This design was run with modified .lib files in place of the original ASAP7 PDK's. Gate delays, capacitances and power were changed (see the excerpt below), so these are not the results of the original ASAP7. The PDK's .lef, .gds and wire RC files are unchanged.

==> src/rtl/mem_port_arbiter.sv <==
// Round-robin arbiter sharing one memory port between instruction fetch and data access.
// Runs the mem_req/mem_ack handshake with a timeout and rejects misaligned addresses locally.
module mem_port_arbiter #(
  parameter int unsigned TIMEOUT    = 255,
  parameter bit          DATA_FIRST = 1'b1
) (
  input  logic        clk,
  input  logic        reset,
  input  logic        i_req,
  input  logic [31:0] i_addr,
  output logic        i_ack,
  output logic [31:0] i_rdata,
  output logic        i_err,
  input  logic        d_req,
  input  logic        d_we,
  input  logic [3:0]  d_be,
  input  logic [31:0] d_addr,
  input  logic [31:0] d_wdata,
  output logic        d_ack,
  output logic [31:0] d_rdata,
  output logic        d_err,
  output logic        mem_req,
  output logic        mem_we,
  output logic [3:0]  mem_be,
  output logic [31:0] mem_addr,
  output logic [31:0] mem_wdata,
  input  logic        mem_ack,
  input  logic [31:0] mem_rdata,
  output logic        grant_d
);

  localparam int unsigned   CW   = $clog2(TIMEOUT + 1);
  localparam logic [CW-1:0] LAST = CW'(TIMEOUT - 1);

  typedef enum logic [1:0] {IDLE, WAIT, RESP} state_t;

  state_t        state, state_nx;
  logic [CW-1:0] cnt;
  logic          rr_last_d;
  logic          pick_d, misaligned, timed_out, fin, fin_err;
  logic [31:0]   sel_addr, fin_data;

  always_ff @(posedge clk or negedge reset) begin
    if (!reset) state <= IDLE;
    else        state <= state_nx;
  end

  always_comb begin
    state_nx = state;
    case (state)
      IDLE:    if (i_req || d_req) state_nx = misaligned ? RESP : WAIT;
      WAIT:    if (fin) state_nx = RESP;
      RESP:    state_nx = IDLE;
      default: state_nx = IDLE;
    endcase
  end

  // Data wins when it is the only requester or when fetch owned the last grant.
  always_comb begin
    pick_d     = d_req && (!i_req || !rr_last_d);
    sel_addr   = pick_d ? d_addr : i_addr;
    misaligned = (sel_addr[1:0] != 2'b00);
    timed_out  = (cnt == LAST);
    fin        = (state == WAIT) && (mem_ack || timed_out);
    fin_err    = !mem_ack;
    fin_data   = (mem_ack && !mem_we) ? mem_rdata : '0;
  end

  always_ff @(posedge clk or negedge reset) begin
    if (!reset) begin
      i_ack     <= 1'b0;
      i_err     <= 1'b0;
      i_rdata   <= '0;
      d_ack     <= 1'b0;
      d_err     <= 1'b0;
      d_rdata   <= '0;
      mem_req   <= 1'b0;
      mem_we    <= 1'b0;
      mem_be    <= '0;
      mem_addr  <= '0;
      mem_wdata <= '0;
      grant_d   <= 1'b0;
      rr_last_d <= ~DATA_FIRST;
      cnt       <= '0;
    end else begin
      i_ack   <= 1'b0;
      i_err   <= 1'b0;
      i_rdata <= '0;
      d_ack   <= 1'b0;
      d_err   <= 1'b0;
      d_rdata <= '0;
      case (state)
        IDLE: if (i_req || d_req) begin
          grant_d   <= pick_d;
          rr_last_d <= pick_d;
          mem_we    <= pick_d && d_we;
          mem_be    <= pick_d ? d_be : 4'hF;
          mem_addr  <= sel_addr;
          mem_wdata <= pick_d ? d_wdata : '0;
          cnt       <= '0;
          if (misaligned) begin
            i_ack <= !pick_d;
            i_err <= !pick_d;
            d_ack <= pick_d;
            d_err <= pick_d;
          end else begin
            mem_req <= 1'b1;
          end
        end
        WAIT: if (fin) begin
          mem_req <= 1'b0;
          i_ack   <= !grant_d;
          i_err   <= !grant_d && fin_err;
          i_rdata <= grant_d ? '0 : fin_data;
          d_ack   <= grant_d;
          d_err   <= grant_d && fin_err;
          d_rdata <= grant_d ? fin_data : '0;
        end else begin
          cnt <= cnt + 1'b1;
        end
        default: ;
      endcase
    end
  end

endmodule

==> config.mk <==
export PLATFORM = asap7
export DESIGN_NAME = mem_port_arbiter
export DESIGN_NICKNAME = d
export VERILOG_FILES = /design/src/rtl/mem_port_arbiter.sv
export SDC_FILE = /design/constraint.sdc
export NUM_CORES = 1
export LEC_CHECK = 0
export BC_NLDM_LIB_FILES = /design/modified/asap7sc7p5t_AO_RVT_FF_nldm_211120.lib /design/modified/asap7sc7p5t_INVBUF_RVT_FF_nldm_220122.lib /design/modified/asap7sc7p5t_OA_RVT_FF_nldm_211120.lib /design/modified/asap7sc7p5t_SIMPLE_RVT_FF_nldm_211120.lib /design/modified/asap7sc7p5t_SEQ_RVT_FF_nldm_220123.lib
export BUFFER_PORTS_ARGS = -buffer_cell BUFx2_ASAP7_75t_R
export CAP_MARGIN = 20
export CORE_MARGIN = 1
export CORE_UTILIZATION = 46
export CORNER = BC
export DETAILED_ROUTE_END_ITERATION = 8
export PLACE_DENSITY_LB_ADDON = 0.2
export RECOVER_POWER = 50
export SLEW_MARGIN = 40
export SYNTH_ARGS = -nofsm -noshare
export SYNTH_HDL_FRONTEND = slang
export SYNTH_SLANG_ARGS = --single-unit
==> constraint.sdc <==
# times in ps, capacitances in fF
create_clock -name clk -period 280 [get_ports clk]
set_input_delay 56 -clock clk [delete_from_list [all_inputs] [get_ports clk]]
set_output_delay 56 -clock clk [all_outputs]
set_load 3 [all_outputs]
==> asap7_excerpts/config.mk <==
# Excerpt of asap7/config.mk
# The design's config.mk overrides what is set with ?=.
export DONT_USE_CELLS          = *x1p*_ASAP7* *xp*_ASAP7*
export DONT_USE_CELLS          += SDF* ICG*
export IO_PLACER_H             ?= M4
export IO_PLACER_V             ?= M5
export MIN_ROUTING_LAYER       ?= M2
export MIN_CLK_ROUTING_LAYER   ?= M4
export MAX_ROUTING_LAYER       ?= M7
==> asap7_excerpts/tech.lef <==
# Excerpt of asap7/lef/asap7_tech_1x_201209.lef
LAYER M1
  TYPE ROUTING ;
  DIRECTION VERTICAL ;
  PITCH 0.036 ;
  WIDTH 0.018 ;
END M1
LAYER M2
  TYPE ROUTING ;
  DIRECTION HORIZONTAL ;
  WIDTH 0.018 ;
  PITCH 0.045 0.036 ;
END M2
LAYER M3
  TYPE ROUTING ;
  DIRECTION VERTICAL ;
  PITCH 0.036 ;
  WIDTH 0.018 ;
END M3
LAYER M4
  TYPE ROUTING ;
  DIRECTION HORIZONTAL ;
  PITCH 0.048 ;
  WIDTH 0.024 ;
END M4
LAYER M5
  TYPE ROUTING ;
  DIRECTION VERTICAL ;
  PITCH 0.048 ;
  WIDTH 0.024 ;
END M5
LAYER M6
  TYPE ROUTING ;
  DIRECTION HORIZONTAL ;
  PITCH 0.064 ;
  WIDTH 0.032 ;
END M6
LAYER M7
  TYPE ROUTING ;
  DIRECTION VERTICAL ;
  PITCH 0.064 ;
  WIDTH 0.032 ;
  TYPE ROUTING ;
  DIRECTION VERTICAL ;
END M7
# Excerpt of asap7/lef/asap7sc7p5t_28_R_1x_220121a.lef
SITE asap7sc7p5t
  CLASS CORE ;
  SIZE 0.054 BY 0.270 ;
END asap7sc7p5t
==> asap7_excerpts/setRC.tcl <==
# Excerpt of asap7/setRC.tcl
# Resistance in kohm and capacitance in fF, per um of wire. Final timing uses extracted values instead.
set_layer_rc -layer M2 -resistance 4.62311E-02 -capacitance 1.84542E-01
set_layer_rc -layer M3 -resistance 3.63251E-02 -capacitance 1.53955E-01
set_layer_rc -layer M4 -resistance 2.03083E-02 -capacitance 1.89434E-01
set_layer_rc -layer M5 -resistance 1.93005E-02 -capacitance 1.71593E-01
set_layer_rc -layer M6 -resistance 1.18619E-02 -capacitance 1.76146E-01
set_layer_rc -layer M7 -resistance 1.25311E-02 -capacitance 1.47030E-01
set_wire_rc -signal -resistance 3.23151E-02 -capacitance 1.73323E-01
set_wire_rc -clock -resistance 5.13971E-02 -capacitance 1.44549E-01
==> asap7_excerpts/modified/cells.lib <==
/* modified .lib (not the original values) */
/* Excerpt of the modified library that the flow read. It holds, for a selection of cell families,
   the type with the most instances after synthesis of the first run. Some cells of the worst setup
   path after synthesis of the first run are included. Some of that path's arcs have their delay
   table, with only the index points near the path's slews and loads. The other tables are samples,
   cut to their first index points. Units and nominal conditions, the same in each file, are given
   once. Everything else is left out. */
/* /design/modified/asap7sc7p5t_AO_RVT_FF_nldm_211120.lib (modified) */
library (asap7sc7p5t_AO_RVT_FF_nldm_211120) {
  delay_model : table_lookup;
  capacitive_load_unit (1,ff);
  leakage_power_unit : "1pW";
  time_unit : "1ps";
  voltage_unit : "1V";
  nom_voltage : 0.77;
  lu_table_template (delay_template_7x7_x1) {
    variable_1 : input_net_transition;
    variable_2 : total_output_net_capacitance;
  }
  cell (AO32x1_ASAP7_75t_R) {
    area : 0.11664;
    leakage_power () {
      value : 68.0814;
    }
    pin (Y) {
      direction : output;
      function : "(A1 * A2 * A3) + (B1 * B2)";
      max_capacitance : 46.08;
    }
    pin (A1) {
      direction : input;
      capacitance : 0.717154;
    }
    pin (A2) {
      direction : input;
      capacitance : 0.605961;
    }
    pin (A3) {
      direction : input;
      capacitance : 0.667508;
    }
    pin (B1) {
      direction : input;
      capacitance : 0.626823;
    }
    pin (B2) {
      direction : input;
      capacitance : 0.571585;
    }
  }
  cell (AOI211x1_ASAP7_75t_R) {
    area : 0.17496;
    pin (Y) {
      direction : output;
      function : "(!A1 * !B * !C) + (!A2 * !B * !C)";
      max_capacitance : 46.08;
      timing () {
        related_pin : "A2";
        timing_sense : negative_unate;
        timing_type : combinational;
        cell_rise (delay_template_7x7_x1) {
          index_1 ("10, 20");
          index_2 ("2.88, 5.76, 11.52");
          values ( \
            "25.7585, 40.7441, 70.5323", \
            "28.1717, 43.1702, 73.0636" \
          );
        }
      }
    }
    pin (A1) {
      direction : input;
      capacitance : 1.18134;
    }
    pin (A2) {
      direction : input;
      capacitance : 1.28613;
    }
    pin (B) {
      direction : input;
      capacitance : 1.25784;
    }
    pin (C) {
      direction : input;
      capacitance : 1.36699;
    }
  }
}
/* /design/modified/asap7sc7p5t_INVBUF_RVT_FF_nldm_220122.lib (modified) */
library (asap7sc7p5t_INVBUF_RVT_FF_nldm_211120) {
  lu_table_template (delay_template_7x7_x1) {
    variable_1 : input_net_transition;
    variable_2 : total_output_net_capacitance;
  }
  power_lut_template (power_template_7x7_x1) {
    variable_1 : input_transition_time;
    variable_2 : total_output_net_capacitance;
  }
  cell (BUFx2_ASAP7_75t_R) {
    area : 0.0729;
    leakage_power () {
      value : 62.6246;
    }
    pin (Y) {
      direction : output;
      function : "A";
      max_capacitance : 92.16;
    }
    pin (A) {
      direction : input;
      capacitance : 0.663598;
    }
  }
  cell (BUFx6f_ASAP7_75t_R) {
    area : 0.1458;
    pin (Y) {
      direction : output;
      function : "A";
      max_capacitance : 184.32;
      timing () {
        related_pin : "A";
        timing_sense : positive_unate;
        timing_type : combinational;
        cell_rise (delay_template_7x7_x1) {
          index_1 ("40, 80, 160");
          index_2 ("5.76, 11.52");
          values ( \
            "27.088, 31.0452", \
            "33.1713, 37.2607", \
            "40.6964, 45.0153" \
          );
        }
      }
    }
    pin (A) {
      direction : input;
      capacitance : 1.53313;
    }
  }
  cell (INVx1_ASAP7_75t_R) {
    area : 0.04374;
    leakage_power () {
      value : 36.8563;
    }
    pin (Y) {
      direction : output;
      function : "!A";
      max_capacitance : 46.08;
      timing () {
        related_pin : "A";
        timing_sense : negative_unate;
        timing_type : combinational;
        cell_rise (delay_template_7x7_x1) {
          index_1 ("5, 10");
          index_2 ("0.72, 1.44");
          values ( \
            "8.85466, 12.2215", \
            "11.3745, 15.0885" \
          );
        }
      }
      internal_power () {
        related_pin : "A";
        rise_power (power_template_7x7_x1) {
          index_1 ("5, 10, 20");
          index_2 ("0.72, 1.44, 2.88");
          values ( \
            "0.159236, 0.163999, 0.167906", \
            "0.153317, 0.156183, 0.159084", \
            "0.155385, 0.156505, 0.157439" \
          );
        }
      }
    }
    pin (A) {
      direction : input;
      capacitance : 0.717902;
    }
  }
}
/* /design/modified/asap7sc7p5t_OA_RVT_FF_nldm_211120.lib (modified) */
library (asap7sc7p5t_OA_RVT_FF_nldm_211120) {
  lu_table_template (delay_template_7x7_x1) {
    variable_1 : input_net_transition;
    variable_2 : total_output_net_capacitance;
  }
  cell (OA211x2_ASAP7_75t_R) {
    area : 0.11664;
    leakage_power () {
      value : 105.475;
    }
    pin (Y) {
      direction : output;
      function : "(A1 * B * C) + (A2 * B * C)";
      max_capacitance : 92.16;
      timing () {
        related_pin : "A1";
        timing_sense : positive_unate;
        timing_type : combinational;
        cell_rise (delay_template_7x7_x1) {
          index_1 ("5, 10");
          index_2 ("1.44, 2.88, 5.76");
          values ( \
            "25.5539, 29.3614, 35.65", \
            "27.4279, 31.1091, 37.4279" \
          );
        }
      }
    }
    pin (A1) {
      direction : input;
      capacitance : 0.611518;
    }
    pin (A2) {
      direction : input;
      capacitance : 0.644573;
    }
    pin (B) {
      direction : input;
      capacitance : 0.493829;
    }
    pin (C) {
      direction : input;
      capacitance : 0.505405;
    }
  }
}
/* /design/modified/asap7sc7p5t_SIMPLE_RVT_FF_nldm_211120.lib (modified) */
library (asap7sc7p5t_SIMPLE_RVT_FF_nldm_250407) {
  lu_table_template (delay_template_7x7) {
    variable_1 : input_net_transition;
    variable_2 : total_output_net_capacitance;
  }
  power_lut_template (power_template_7x7) {
    variable_1 : input_transition_time;
    variable_2 : total_output_net_capacitance;
  }
  cell (AND3x2_ASAP7_75t_R) {
    area : 0.10206;
    cell_leakage_power : 96.5885;
    leakage_power () {
      value : 96.5885;
    }
    pin (Y) {
      direction : output;
      function : "(A * B * C)";
      max_capacitance : 92.16;
      timing () {
        related_pin : "C";
        timing_sense : positive_unate;
        timing_type : combinational;
        cell_rise (delay_template_7x7) {
          index_1 ("5, 10, 20");
          index_2 ("1.44, 2.88");
          values ( \
            "35.6697, 40.6828", \
            "36.8616, 41.8675", \
            "39.0463, 44.0547" \
          );
        }
      }
      internal_power () {
        related_pin : "C";
        rise_power (power_template_7x7) {
          index_1 ("5, 10");
          index_2 ("1.44, 2.88");
          values ( \
            "0.515378, 0.524969", \
            "0.507122, 0.51626" \
          );
        }
      }
    }
    pin (A) {
      direction : input;
      capacitance : 0.686832;
    }
    pin (B) {
      direction : input;
      capacitance : 0.642952;
    }
    pin (C) {
      direction : input;
      capacitance : 0.677794;
    }
  }
  cell (NAND3x1_ASAP7_75t_R) {
    area : 0.16038;
    cell_leakage_power : 97.1551;
    leakage_power () {
      value : 97.1551;
    }
    pin (Y) {
      direction : output;
      function : "(!A) + (!B) + (!C)";
      max_capacitance : 46.08;
      timing () {
        related_pin : "A";
        timing_sense : negative_unate;
        timing_type : combinational;
        cell_rise (delay_template_7x7) {
          index_1 ("5, 10");
          index_2 ("0.72, 1.44");
          values ( \
            "9.69627, 12.63", \
            "11.8714, 14.7346" \
          );
        }
      }
    }
    pin (A) {
      direction : input;
      capacitance : 1.96054;
    }
    pin (B) {
      direction : input;
      capacitance : 1.9071;
    }
    pin (C) {
      direction : input;
      capacitance : 1.84011;
    }
  }
  cell (NOR2x1_ASAP7_75t_R) {
    area : 0.08748;
    cell_leakage_power : 30.7348;
    leakage_power () {
      value : 30.7348;
    }
    pin (Y) {
      direction : output;
      function : "(!A * !B)";
      max_capacitance : 46.08;
      timing () {
        related_pin : "A";
        timing_sense : negative_unate;
        timing_type : combinational;
        cell_rise (delay_template_7x7) {
          index_1 ("5, 10");
          index_2 ("0.72, 1.44, 2.88");
          values ( \
            "10.5026, 13.4267, 19.1458", \
            "12.3891, 15.4065, 21.1542" \
          );
        }
      }
    }
    pin (A) {
      direction : input;
      capacitance : 1.31822;
    }
    pin (B) {
      direction : input;
      capacitance : 1.33607;
    }
  }
  cell (OR2x2_ASAP7_75t_R) {
    area : 0.08748;
    cell_leakage_power : 102.527;
    leakage_power () {
      value : 102.527;
    }
    pin (Y) {
      direction : output;
      function : "(A) + (B)";
      max_capacitance : 92.16;
      timing () {
        related_pin : "A";
        timing_sense : positive_unate;
        timing_type : combinational;
        cell_fall (delay_template_7x7) {
          index_1 ("10, 20, 40");
          index_2 ("2.88, 5.76, 11.52");
          values ( \
            "24.1108, 28.9908, 37.585", \
            "26.7715, 31.646, 40.2559", \
            "30.9624, 35.9699, 44.6721" \
          );
        }
      }
    }
    pin (A) {
      direction : input;
      capacitance : 0.861179;
    }
    pin (B) {
      direction : input;
      capacitance : 0.858063;
    }
  }
  cell (TIEHIx1_ASAP7_75t_R) {
    area : 0.04374;
    cell_leakage_power : 0.527556;
    leakage_power () {
      value : 0.527556;
    }
    pin (H) {
      direction : output;
      function : "1";
    }
  }
  cell (XNOR2x2_ASAP7_75t_R) {
    area : 0.16038;
    cell_leakage_power : 103.425;
    leakage_power () {
      value : 103.425;
    }
    pin (Y) {
      direction : output;
      function : "(A * B) + (!A * !B)";
      max_capacitance : 92.16;
      timing () {
        related_pin : "A";
        timing_sense : non_unate;
        timing_type : combinational;
        cell_rise (delay_template_7x7) {
          index_1 ("5, 10, 20");
          index_2 ("1.44, 2.88");
          values ( \
            "29.6515, 32.8939", \
            "31.3037, 34.5538", \
            "34.1954, 37.4414" \
          );
        }
      }
    }
    pin (A) {
      direction : input;
      capacitance : 1.158;
    }
    pin (B) {
      direction : input;
      capacitance : 1.08534;
    }
  }
}
/* /design/modified/asap7sc7p5t_SEQ_RVT_FF_nldm_220123.lib (modified) */
library (asap7sc7p5t_SEQ_RVT_FF_nldm_220123) {
  lu_table_template (delay_template_7x7) {
    variable_1 : input_net_transition;
    variable_2 : total_output_net_capacitance;
  }
  power_lut_template (passive_power_template_7x1) {
    variable_1 : input_transition_time;
  }
  cell (DFFASRHQNx1_ASAP7_75t_R) {
    area : 0.37908;
    leakage_power () {
      value : 146.817;
    }
    pin (QN) {
      direction : output;
      function : "IQN";
      max_capacitance : 46.08;
      timing () {
        related_pin : "CLK";
        timing_sense : non_unate;
        timing_type : rising_edge;
        cell_fall (delay_template_7x7) {
          index_1 ("5, 10, 20");
          index_2 ("1.44, 2.88, 5.76, 11.52");
          values ( \
            "41.6539, 48.1593, 58.0816, 74.0835", \
            "43.2372, 49.7433, 59.6626, 75.6639", \
            "46.1171, 52.6321, 62.5519, 78.5504" \
          );
        }
      }
    }
    pin (CLK) {
      direction : input;
      capacitance : 0.508184;
      internal_power () {
        when : "(!D * !RESETN * !SETN * !QN)";
        rise_power (passive_power_template_7x1) {
          index_1 ("5, 10, 20");
          values ( \
            "0.317775, 0.313177, 0.308723" \
          );
        }
      }
    }
    pin (D) {
      direction : input;
      capacitance : 0.629663;
    }
    pin (RESETN) {
      direction : input;
      capacitance : 0.810938;
    }
    pin (SETN) {
      direction : input;
      capacitance : 1.1761;
    }
    ff (IQN,IQNN) {
      clear : "!SETN";
      clocked_on : "CLK";
      next_state : "!D";
      preset : "!RESETN";
    }
  }
}
Results with the modified .lib:
-- The excerpt's cells in the synthesized netlist of the first run
- instances and area (cell type ; number ; area of all instances (um^2)):
    DFFASRHQNx1 ; 149 ; 56.483
    INVx1 ; 148 ; 6.474
    AND3x2 ; 56 ; 5.715
    AO32x1 ; 33 ; 3.849
    BUFx2 ; 30 ; 2.187
    BUFx6f ; 7 ; 1.021
    OA211x2 ; 7 ; 0.816
    OR2x2 ; 6 ; 0.525
    NOR2x1 ; 5 ; 0.437
    AOI211x1 ; 3 ; 0.525
    NAND3x1 ; 1 ; 0.160
    XNOR2x2 ; 1 ; 0.160
    TIEHIx1 ; 1 ; 0.044
    other types (19) ; 122 ; 13.282
    all cells ; 569 ; 91.679

-- Slew, load and delay along the worst setup path after synthesis of the first run
OpenSTA, ideal clock, no wires.
- path type: reg-to-reg
- clock arrival at the launching flip-flop: 0.0 ps
- arc by arc (cell type ; timing arc ; edges ; input slew (ps) ; fanout ; output load (fF) ; arc delay (ps)):
    DFFASRHQNx1 ; CLK to QN ; rise to fall ; 0.0 ; 5 ; 5.37 ; 55.1
    OR2x2 ; A to Y ; fall to fall ; 39.8 ; 3 ; 3.79 ; 32.5
    OR5x1 ; D to Y ; fall to fall ; 17.2 ; 1 ; 1.53 ; 43.6
    BUFx6f ; A to Y ; fall to fall ; 19.2 ; 9 ; 8.18 ; 25.0
    AOI211x1 ; A2 to Y ; fall to rise ; 14.0 ; 7 ; 7.31 ; 49.8
    BUFx6f ; A to Y ; rise to rise ; 96.3 ; 10 ; 7.08 ; 35.7
    AND3x2 ; C to Y ; rise to rise ; 17.0 ; 1 ; 0.63 ; 35.6
- arrival time: 277.2 ps
- data required time: 264.2 ps
- path slack: -13.0 ps

Results with the modified .lib:
==> impl_metrics.py, run 1 <==
metrics = {
    "synthesis": {
        "ys_warn_count": 1,
        "avgSynthCellArea_um2": 0.161,
        "yosys.area_share.simple_pct": 13.4,
        "synth_comb_area_leader": "compound AO/OA/AOI/OAI gates",
        "synth_compound_area_share_pct": 13.7,
        "ys_seq_area_share_pct": 61.6,
        "ys_seq_elements": 149,
        "yosys.area_share.xor_xnor_pct": 0.350,
        "syn_area_um2": 91.7,
        "syn_inst": 569,
        "synth_cell_types": 32,
        "synthAdderAreaFrac_pct": 0,
    },
    "timing": {
        "rsz0062_at_grt": "no",
        "worst_slew_pin_slew_ps": 171,
        "relSlewSlack_pct": 46.5,
        "drv_slew": 0,
        "min_period_over_period_pct": 95.8,
        "hold_ws_ps": 3.50,
        "skew_ps": 5.61,
        "hold_violations": 0,
        "min_period_ps": 268,
        "setup_viol": 0,
        "fmax_mhz": 3730,
    },
    "global_route": {
        "grtUsageTotal_pct": 10.4,
        "grt_max_degree": 45,
        "grt.overflow.total": 0,
        "grt_pass1_wl_um": 3540,
        "grt_pass1_vias": 7342,
    },
    "floorplanning": {
        "coreArea_um2": 193,
        "rows": 51,
        "die_width_um": 16.1,
        "die-area_um2": 260,
        "io_pins": 277,
        "die_y_um": 16.1,
        "start_util_pct": 47.4,
    },
    "setup_path": {
        "crit_start": "state[1]",
        "cp_max_fo": 44,
        "r2r_start": "state[1]",
        "critPathKind": "flop to flop",
        "start_kind": "flop",
        "critPathRequiredTime_ps": 351,
        "crit_arrival_ps": 339,
        "end_kind": "flop",
    },
    "clocking": {
        "clk-insertion-delay-late_ps": 88,
        "numClockSinks": 149,
        "cts-buffers-inserted": 17,
        "path_clk_slew_ps": 19,
        "cts_tree": "done",
        "h-tree-depth": 4,
        "root_buffer": "BUFx4",
        "cts.path.max_buffers": 2,
        "cts_resized": 0,
    },
    "power_and_ir_drop": {
        "leakage_nw": 48.8,
        "ir_drop_mv": 6.60,
        "p_per_area_nw_per_um2": 21000,
    },
    "detailed_routing": {
        "wl_per_cell_um": 1.83,
        "vias_per_cell": 6.18,
        "drc": 0,
        "drt-total-wl_um": 2220,
        "drtAntennaViolNets": 0,
        "drtIter0Drc": 301,
        "vias": 7504,
        "firstDrtPassIters": 4,
    },
    "worst_hold_path": {
        "worstHoldStart": "mem_rdata[0]",
        "min_path_type": "input pin to flop",
    },
    "run_status": {
        "status": "complete, no violations",
    },
    "placement": {
        "io_buffers": 276,
        "hpwl_um": 1600,
        "place.gp.congestion": 0.576,
        "dp.cells": 1081,
    },
    "job": {
        "maxCapViolCount": 0,
    },
    "cells_and_area": {
        "drive_gt1_share_pct": 46.6,
        "finalNetCount": 1238,
        "area.growth.synth_to_final_pct": 45.4,
        "n_antenna_cell": 0,
        "final_cell_count_no_fill": 1215,
    },
}
-- what timing repair did --
action,in CTS,in global routing
endpoints found under the setup margin,1,0
hold buffers,100,1
setup buffers,1,0
hold endpoints to repair,163,5
-- power breakdown --
group / internal, mW / leakage [nW] / switching, mW
Combinational: 0.383 / 32.6 / 0.761
Clock: 0.340 / 3.99 / 0.353
Sequential: 0.871 / 12.2 / 0.0876
Total: 1.59 / 48.8 / 1.20
-- cell type report --
| type | instances | area (µm²) |
|---|---|---|
| Multi-Input combinational cell | 230 | 25.2 |
| Tap cell | 102 | 2.97 |
| Sequential cell | 149 | 56.5 |
| Inverter | 151 | 6.65 |
| Timing Repair Buffer | 402 | 29.9 |
| Fill cell | 976 | 60.1 |
| Tie cell | 149 | 6.52 |
| Clock inverter | 10 | 0.919 |
| Clock buffer | 22 | 4.64 |
-- cell usage in the layout (no fill, tap or decap), drive strengths merged, types with 2 or more instances in the layout --
cell and instances:
AND2 6, OR5 2, AOI211 3, BUF 424, OR2 6, AO21 10
NOR2 5, AOI22 4, DFFASRHQN 149, AND3 99, OR3 3, OR4 3
TIEHI 149, OA211 7, INV 161, AO32 33, OA21 3, OAI21 6
AO221 31, NAND2 2
-- per-stage QoR --
stage               utilization [%]  total power [mW]  worst slack [ps]  cell area [µm²]  TNS (ps)
floorplan                         -              1.77             -13.0             98.2      -698
CTS                            69.1              2.81              18.3              134         0
finish                         68.9              2.80              11.7              133         0
detailed placement             62.4              2.09              10.2              121         0
global route                   68.9              2.89              4.66              133         0
global placement               62.4              2.08              14.1              121         0
-- cells in the mapped netlist --
library cell | n | area, µm²
AO22x1 | 1 | 0.131
TIEHIx1 | 1 | 0.0437
NAND3x1 | 1 | 0.160
DFFASRHQNx1 | 149 | 56.5
AO21x1 | 10 | 0.875
AOI22x1 | 4 | 0.583
AND2x2 | 6 | 0.525
OA22x2 | 1 | 0.146
BUFx2 | 30 | 2.19
BUFx3 | 1 | 0.0875
OA21x2 | 3 | 0.306
AO221x1 | 31 | 4.52
INVx2 | 3 | 0.175
OA211x2 | 7 | 0.816
NOR3x1 | 1 | 0.160
XOR2x2 | 1 | 0.160
NAND2x1 | 1 | 0.0875
INVx1 | 148 | 6.47
AOI21x1 | 1 | 0.117
OAI21x1 | 6 | 0.700
OR5x1 | 2 | 0.233
BUFx6f | 7 | 1.02
OR3x1 | 3 | 0.262
AND3x1 | 43 | 3.76
AO32x1 | 33 | 3.85
NAND2x2 | 1 | 0.146
AND3x2 | 56 | 5.72
NOR2x1 | 5 | 0.437
OR4x1 | 3 | 0.306
XNOR2x2 | 1 | 0.160
OR2x2 | 6 | 0.525
AOI211x1 | 3 | 0.525
-- metal layers --
layer / wire length [µm] / part of all wire [%] / vias up / GRT usage, %
M7: 0 / 0 / - / 0
M6: 0 / 0 / 0 / 0
M5: 155 / 7.0 / 0 / 4.86
M4: 298 / 13 / 153 / 4.90
M3: 1020 / 46 / 628 / 19.7
M2: 741 / 33 / 3922 / 22.4
M1: - / - / 2801 / -
-- cell families after synthesis --
| logic type | after synthesis |
|---|---|
| other | 1 |
| xor gates and xnor gates | 2 |
| DFF | 149 |
| AOI/OAI and AO/OA | 100 |
| buffers and inverters | 189 |
| and+or+nand+nor | 128 |
-- worst max-delay path, cell delays in order, from the launching register on --
cell and delay [ps]:
DFFASRHQNx1 62, AND2x2 51, OAI21x1 14, BUFx3 62, AO221x1 48
-- sequential cells by signal, indices dropped and copies added (netlist names) --
register and cells:
d_ack 1, i_err 1, cnt 8, i_rdata 32, d_rdata 32, mem_addr 32, state 2, mem_wdata 32
d_err 1, i_ack 1, grant_d 1, mem_we 1, mem_be 4, mem_req 1
-- worst paths after layout --
kind | endpoint | slack [ps] | depth (start not counted)
min in group asynchronous | mem_addr[18] | 24 | 3
max in group asynchronous | d_rdata[4] | 113 | 4
worst max-delay path | mem_addr[2] | 12 | 4
worst min register to register | mem_be[3] | 48 | 1
worst max register to register | mem_addr[2] | 12 | 4
worst min-delay path | i_rdata[0] | 4 | 3
No activity file was read; power rests on OpenSTA's default activity.
==> run 2, diff against run 1 <==
CELL_PAD_IN_SITES_DETAIL_PLACEMENT = 0   (was not set)
CELL_PAD_IN_SITES_GLOBAL_PLACEMENT = 1   (was not set)
CORE_UTILIZATION = 36   (was 46)
HOLD_SLACK_MARGIN = 2.0   (was not set)
Results with the modified .lib:
==> run 2 against run 1 <==
First-iteration DRC count down 24%. Cell count up 4.6%. Clock skew down 0.30 ps. Utilization is 14 points lower. Largest cell class unchanged. Flip-flop and latch count unchanged. Count of clock-buffer cells in the layout shrank 2. Sequential share of layout area shrank 1.2 points. Sequential power about the same. Register-to-register slack worse by 4 ps. Largest power group unchanged.
==> impl_metrics.py, run 2 (same netlist as run 1, synthesis figures left out) <==
metrics = {
    "timing": {
        "relSlewSlack_pct": 44.1,
        "worst_slew_pin_slew_ps": 179,
        "min_period_ps": 272,
        "hold_violations": 0,
        "skew_ps": 5.31,
        "setup_slack_ps": 7.81,
        "setup_viol": 0,
        "min_period_over_period_pct": 97.2,
        "fin_tns_setup_ps": 0,
        "drv_slew": 0,
        "hold_ws_ps": 5.44,
        "rsz0062_at_grt": "no",
        "fmax_mhz": 3670,
    },
    "detailed_routing": {
        "drtIter0Drc": 228,
        "wl_per_cell_um": 1.88,
        "firstDrtPassIters": 4,
        "drc": 0,
        "vias": 7676,
        "drtAntennaViolNets": 0,
        "drt-total-wl_um": 2390,
        "vias_per_cell": 6.04,
    },
    "worst_hold_path": {
        "min_path_type": "input pin to flop",
    },
    "cells_and_area": {
        "n_antenna_cell": 0,
        "final_common_cell": "BUFx2",
        "area.growth.synth_to_final_pct": 49.5,
        "final_util_pct": 54.9,
        "final_cell_mix": "426 x BUFx2, 149 x DFFASRHQNx1, 149 x TIEHIx1",
        "drive_gt1_share_pct": 48.6,
        "finalNetCount": 1280,
        "n_fill_cell": 1394,
    },
    "clocking": {
        "path_clk_slew_ps": 19,
        "numClockSinks": 149,
        "clk-insertion-delay-late_ps": 88,
        "root_buffer": "BUFx4",
        "cts.path.max_buffers": 2,
        "cts-buffers-inserted": 17,
        "cts_tree": "done",
        "h-tree-depth": 4,
    },
    "global_route": {
        "grt_pass1_vias": 7138,
        "grtUsageTotal_pct": 8.76,
        "grt.overflow.total": 0,
        "grt_pass1_wl_um": 3610,
        "grt_max_degree": 42,
    },
    "power_and_ir_drop": {
        "leakage_nw": 50.1,
        "power_frac_comb_pct": 41.5,
        "p_switching_mw": 1.23,
        "switching_share_pct": 43.8,
        "clkPwrFrac_pct": 24.4,
        "p_per_area_nw_per_um2": 20500,
        "p_seq_share_pct": 34.1,
        "p_int_mw": 1.58,
        "ir_drop_mv": 5.59,
    },
    "placement": {
        "dp_worst_setup_slack_ps": 19.0,
        "hpwl_um": 1720,
        "io_buffers": 276,
        "place.gp.congestion": 0.566,
    },
    "floorplanning": {
        "io_pins": 277,
        "rows": 58,
        "die_y_um": 18.0,
        "coreArea_um2": 249,
        "start_util_pct": 36.8,
        "die_width_um": 18.0,
        "die-area_um2": 322,
    },
    "setup_path": {
        "cp_max_fo": 35,
        "end_kind": "flop",
        "critPathRequiredTime_ps": 352,
        "crit_arrival_ps": 344,
        "critPathKind": "flop to flop",
        "start_kind": "flop",
    },
    "run_status": {
        "status": "complete, no violations",
    },
    "job": {
        "maxCapViolCount": 0,
    },
}
## run 2: cell types whose count changed in the layout (fill, tap and decap cells not counted), moves of 2 or more
cell / previous run / this run
BUFx6f: 6 / 10
INVx4: 3 / 1
INVx5: 2 / 4
BUFx3: 14 / 10
BUFx2: 384 / 426
CKINVDCx5p33: 0 / 2
## run 2: final timing paths
kind,cells past startpoint,endpoint,slack [ps],startpoint
min,3,mem_addr[18],5,i_addr[18]
min in group asynchronous,2,i_rdata[28],21,reset
min reg2reg,1,mem_be[1],48,mem_be[1]
max in group asynchronous,3,i_rdata[25],114,reset
max reg2reg,5,mem_addr[11],8,grant_d
max,5,mem_addr[11],8,grant_d
## run 2: power groups by stage
stage	Sequential, mW	Clock [mW]	Combinational, mW
final	0.956	0.684	1.16
after global routing	0.964	0.718	1.22
after CTS	0.956	0.691	1.16
after detailed placement	0.978	0	1.13
after global placement	0.977	0	1.13
after floorplan	0.964	0	0.811
## run 2: critical path: stages, from the launching register on
cell and delay (ps):
DFFASRHQNx1 52, BUFx3 31, OAI21x1 15, BUFx2 69, AND3x1 52, AO221x1 26
## run 2: layout make-up
class	count	area, µm²	share of cell area (%)
clock inverters	12	1.59	1.16
inverters	151	6.65	4.85
clock buffers	20	4.10	2.99
repair buffers	444	33.1	24.2
tie cells	149	6.52	4.76
well taps	116	3.38	2.47
multi-input cells	230	25.2	18.4
flip-flops and latches	149	56.5	41.2
## run 2: per-stage QoR
stage	instance area [µm²]	instances	total power, mW
CTS	134	1227	2.81
finish	137	1271	2.80
global placement	121	1094	2.10
global route	137	1271	2.90
floorplan	98.2	717	1.77
detailed placement	121	1094	2.11
## run 2: metal layers
layer  vias up  wire [µm]  share of wire (%)  GRT usage (%)
M1        2885          -                  -              -
M2        4085        815                 34           18.9
M3         522       1140                 48           16.8
M4         184        253                 11           3.61
M5           0        175                7.3           4.12
M6           0          0                  0              0
M7           -          0                  0              0
## run 2: repair_timing
| action | in CTS | in global routing |
|---|---|---|
| setup endpoints to repair | 1 | 0 |
| gates resized for setup | 0 | 0 |
| hold buffers | 100 | 44 |
| setup buffers | 1 | 0 |
| hold endpoints to repair | 168 | 61 |
==> run 3, diff against run 2 <==
CORE_UTILIZATION = 30   (was 36)
SETUP_SLACK_MARGIN = 5.0   (was not set)
SLEW_MARGIN = 10   (was 40)
Results with the modified .lib:
==> run 3 against run 2 <==
Worst setup slack improved by 7.3 ps. First-iteration DRC count fell by 13%. Critical path depth unchanged. Die area is 18% higher. Hold slack got worse by 0.45 ps. Largest cell class unchanged.
==> impl_metrics.py, run 3 (same netlist as run 1, synthesis figures left out) <==
metrics = {
    "global_route": {
        "grt_pass1_vias": 7119,
        "grt_pass1_wl_um": 3770,
        "grtUsageTotal_pct": 7.76,
        "grt_max_degree": 45,
        "grt.overflow.total": 0,
    },
    "timing": {
        "drv_slew": 0,
        "relSlewSlack_pct": 48.4,
        "rsz0062_at_grt": "no",
        "min_period_over_period_pct": 94.6,
        "setup_viol": 0,
        "hold_violations": 0,
        "fin_tns_setup_ps": 0,
        "fmax_mhz": 3780,
        "skew_ps": 6.22,
        "worst_slew_pin_slew_ps": 165,
        "min_period_ps": 265,
        "setup_slack_ps": 15.1,
    },
    "clocking": {
        "h-tree-depth": 4,
        "cts.path.max_buffers": 2,
        "root_buffer": "BUFx4",
        "path_clk_slew_ps": 18,
        "cts_tree": "done",
        "numClockSinks": 149,
        "cts_resized": 0,
        "cts-buffers-inserted": 17,
        "clk-insertion-delay-late_ps": 89,
    },
    "job": {
        "maxCapViolCount": 0,
    },
    "floorplanning": {
        "die_y_um": 19.5,
        "die_width_um": 19.5,
        "start_util_pct": 30.4,
        "die-area_um2": 380,
        "io_pins": 277,
        "coreArea_um2": 301,
        "rows": 64,
    },
    "cells_and_area": {
        "multi_input_area_um2": 25.2,
        "final_cell_mix": "462 x BUFx2, 149 x DFFASRHQNx1, 149 x TIEHIx1",
        "final_common_cell": "BUFx2",
        "area.growth.synth_to_final_pct": 53.7,
        "final_util_pct": 46.7,
        "drive_gt1_share_pct": 50.3,
        "layout.area.seq_um2": 56.5,
        "design_area_um2": 141,
        "n_antenna_cell": 0,
        "n_fill_cell": 1573,
        "finalNetCount": 1319,
    },
    "detailed_routing": {
        "drtAntennaViolNets": 0,
        "wl_m3_um": 1050,
        "m4_length_um": 330,
        "drt-total-wl_um": 2460,
        "drtIter0Drc": 198,
        "vias": 7786,
        "wl_m2_um": 954,
        "wl_per_cell_um": 1.86,
        "vias_per_cell": 5.89,
        "firstDrtPassIters": 4,
        "drc": 0,
        "highest_layer": "M5",
    },
    "power_and_ir_drop": {
        "p_per_area_nw_per_um2": 20200,
        "leakage_nw": 51.6,
        "ir_drop_mv": 5.68,
        "p_total_mw": 2.85,
    },
    "placement": {
        "hpwl_um": 1750,
        "io_buffers": 276,
        "place.gp.congestion": 0.548,
        "placed_cell_area_um2": 122,
        "dp_worst_setup_slack_ps": 19.6,
    },
    "setup_path": {
        "rr_worst_depth": 5,
        "worstSetupEndpoint": "d_rdata[19]",
        "crit_start": "cnt[3]",
        "crit_arrival_ps": 338,
        "critPathRequiredTime_ps": 353,
        "reg2reg_to": "d_rdata[19]",
        "end_kind": "flop",
        "r2r_start": "cnt[3]",
        "start_kind": "flop",
        "critPathKind": "flop to flop",
        "cp_max_fo": 25,
        "ff2ff_setup_slack_ps": 15,
    },
    "worst_hold_path": {
        "min_path_type": "input pin to flop",
    },
    "run_status": {
        "status": "complete, no violations",
    },
}
## run 3: how the worst min path moves through the flow
| stage | slack, ps | cells past startpoint | endpoint | start |
|---|---|---|---|---|
| final | 5 | 3 | d_rdata[31] | mem_rdata[31] |
| after global routing | 2 | 3 | mem_wdata[8] | d_wdata[8] |
| after CTS | 2 | 3 | mem_addr[18] | i_addr[18] |
| after detailed placement | 47 | 1 | mem_be[3] | mem_be[3] |
| after global placement | 47 | 1 | mem_be[1] | mem_be[1] |
| after floorplan | 39 | 0 | cnt[0] | reset |
## run 3: through the flow
step,std cells,hold slack (ps)
after global routing,1322,1.67
after global placement,1110,47.3
after CTS,1268,2.01
after detailed placement,1110,47.3
after floorplan,717,38.6
final,1322,4.99
## run 3: cell type report
class,instances,share of cell area [%]
Clock inverter,13,1.75
Timing Repair Buffer,483,25.5
Sequential cell,149,40.1
Tap cell,128,2.65
Clock buffer,19,2.82
Multi-Input combinational cell,230,17.9
Tie cell,149,4.63
Inverter,151,4.72
## run 3: critical path, cell delays in order, from the launching register on
cell and delay, ps:
DFFASRHQNx1 55, OR3x1 29, OR5x1 51, AOI211x1 28
BUFx6f 34, AND3x2 44
## run 3: repair_timing
item / CTS / global route
endpoints found under the hold margin: 165 / 62
hold buffers: 125 / 54
endpoints found under the setup margin: 1 / 0
setup buffers: 1 / 0
## run 3: routing by layer
layer  global-route usage (%)  vias up
M3                       13.5      569
M4                       4.35      117
M6                          0        0
M7                          0        -
M5                       2.85        0
M1                          -     2963
M2                       18.0     4137
## run 3: power breakdown
part           internal (mW)  total [mW]  switching (mW)
logic                  0.401        1.18           0.781
registers              0.870       0.957          0.0860
clock network          0.315       0.708           0.393
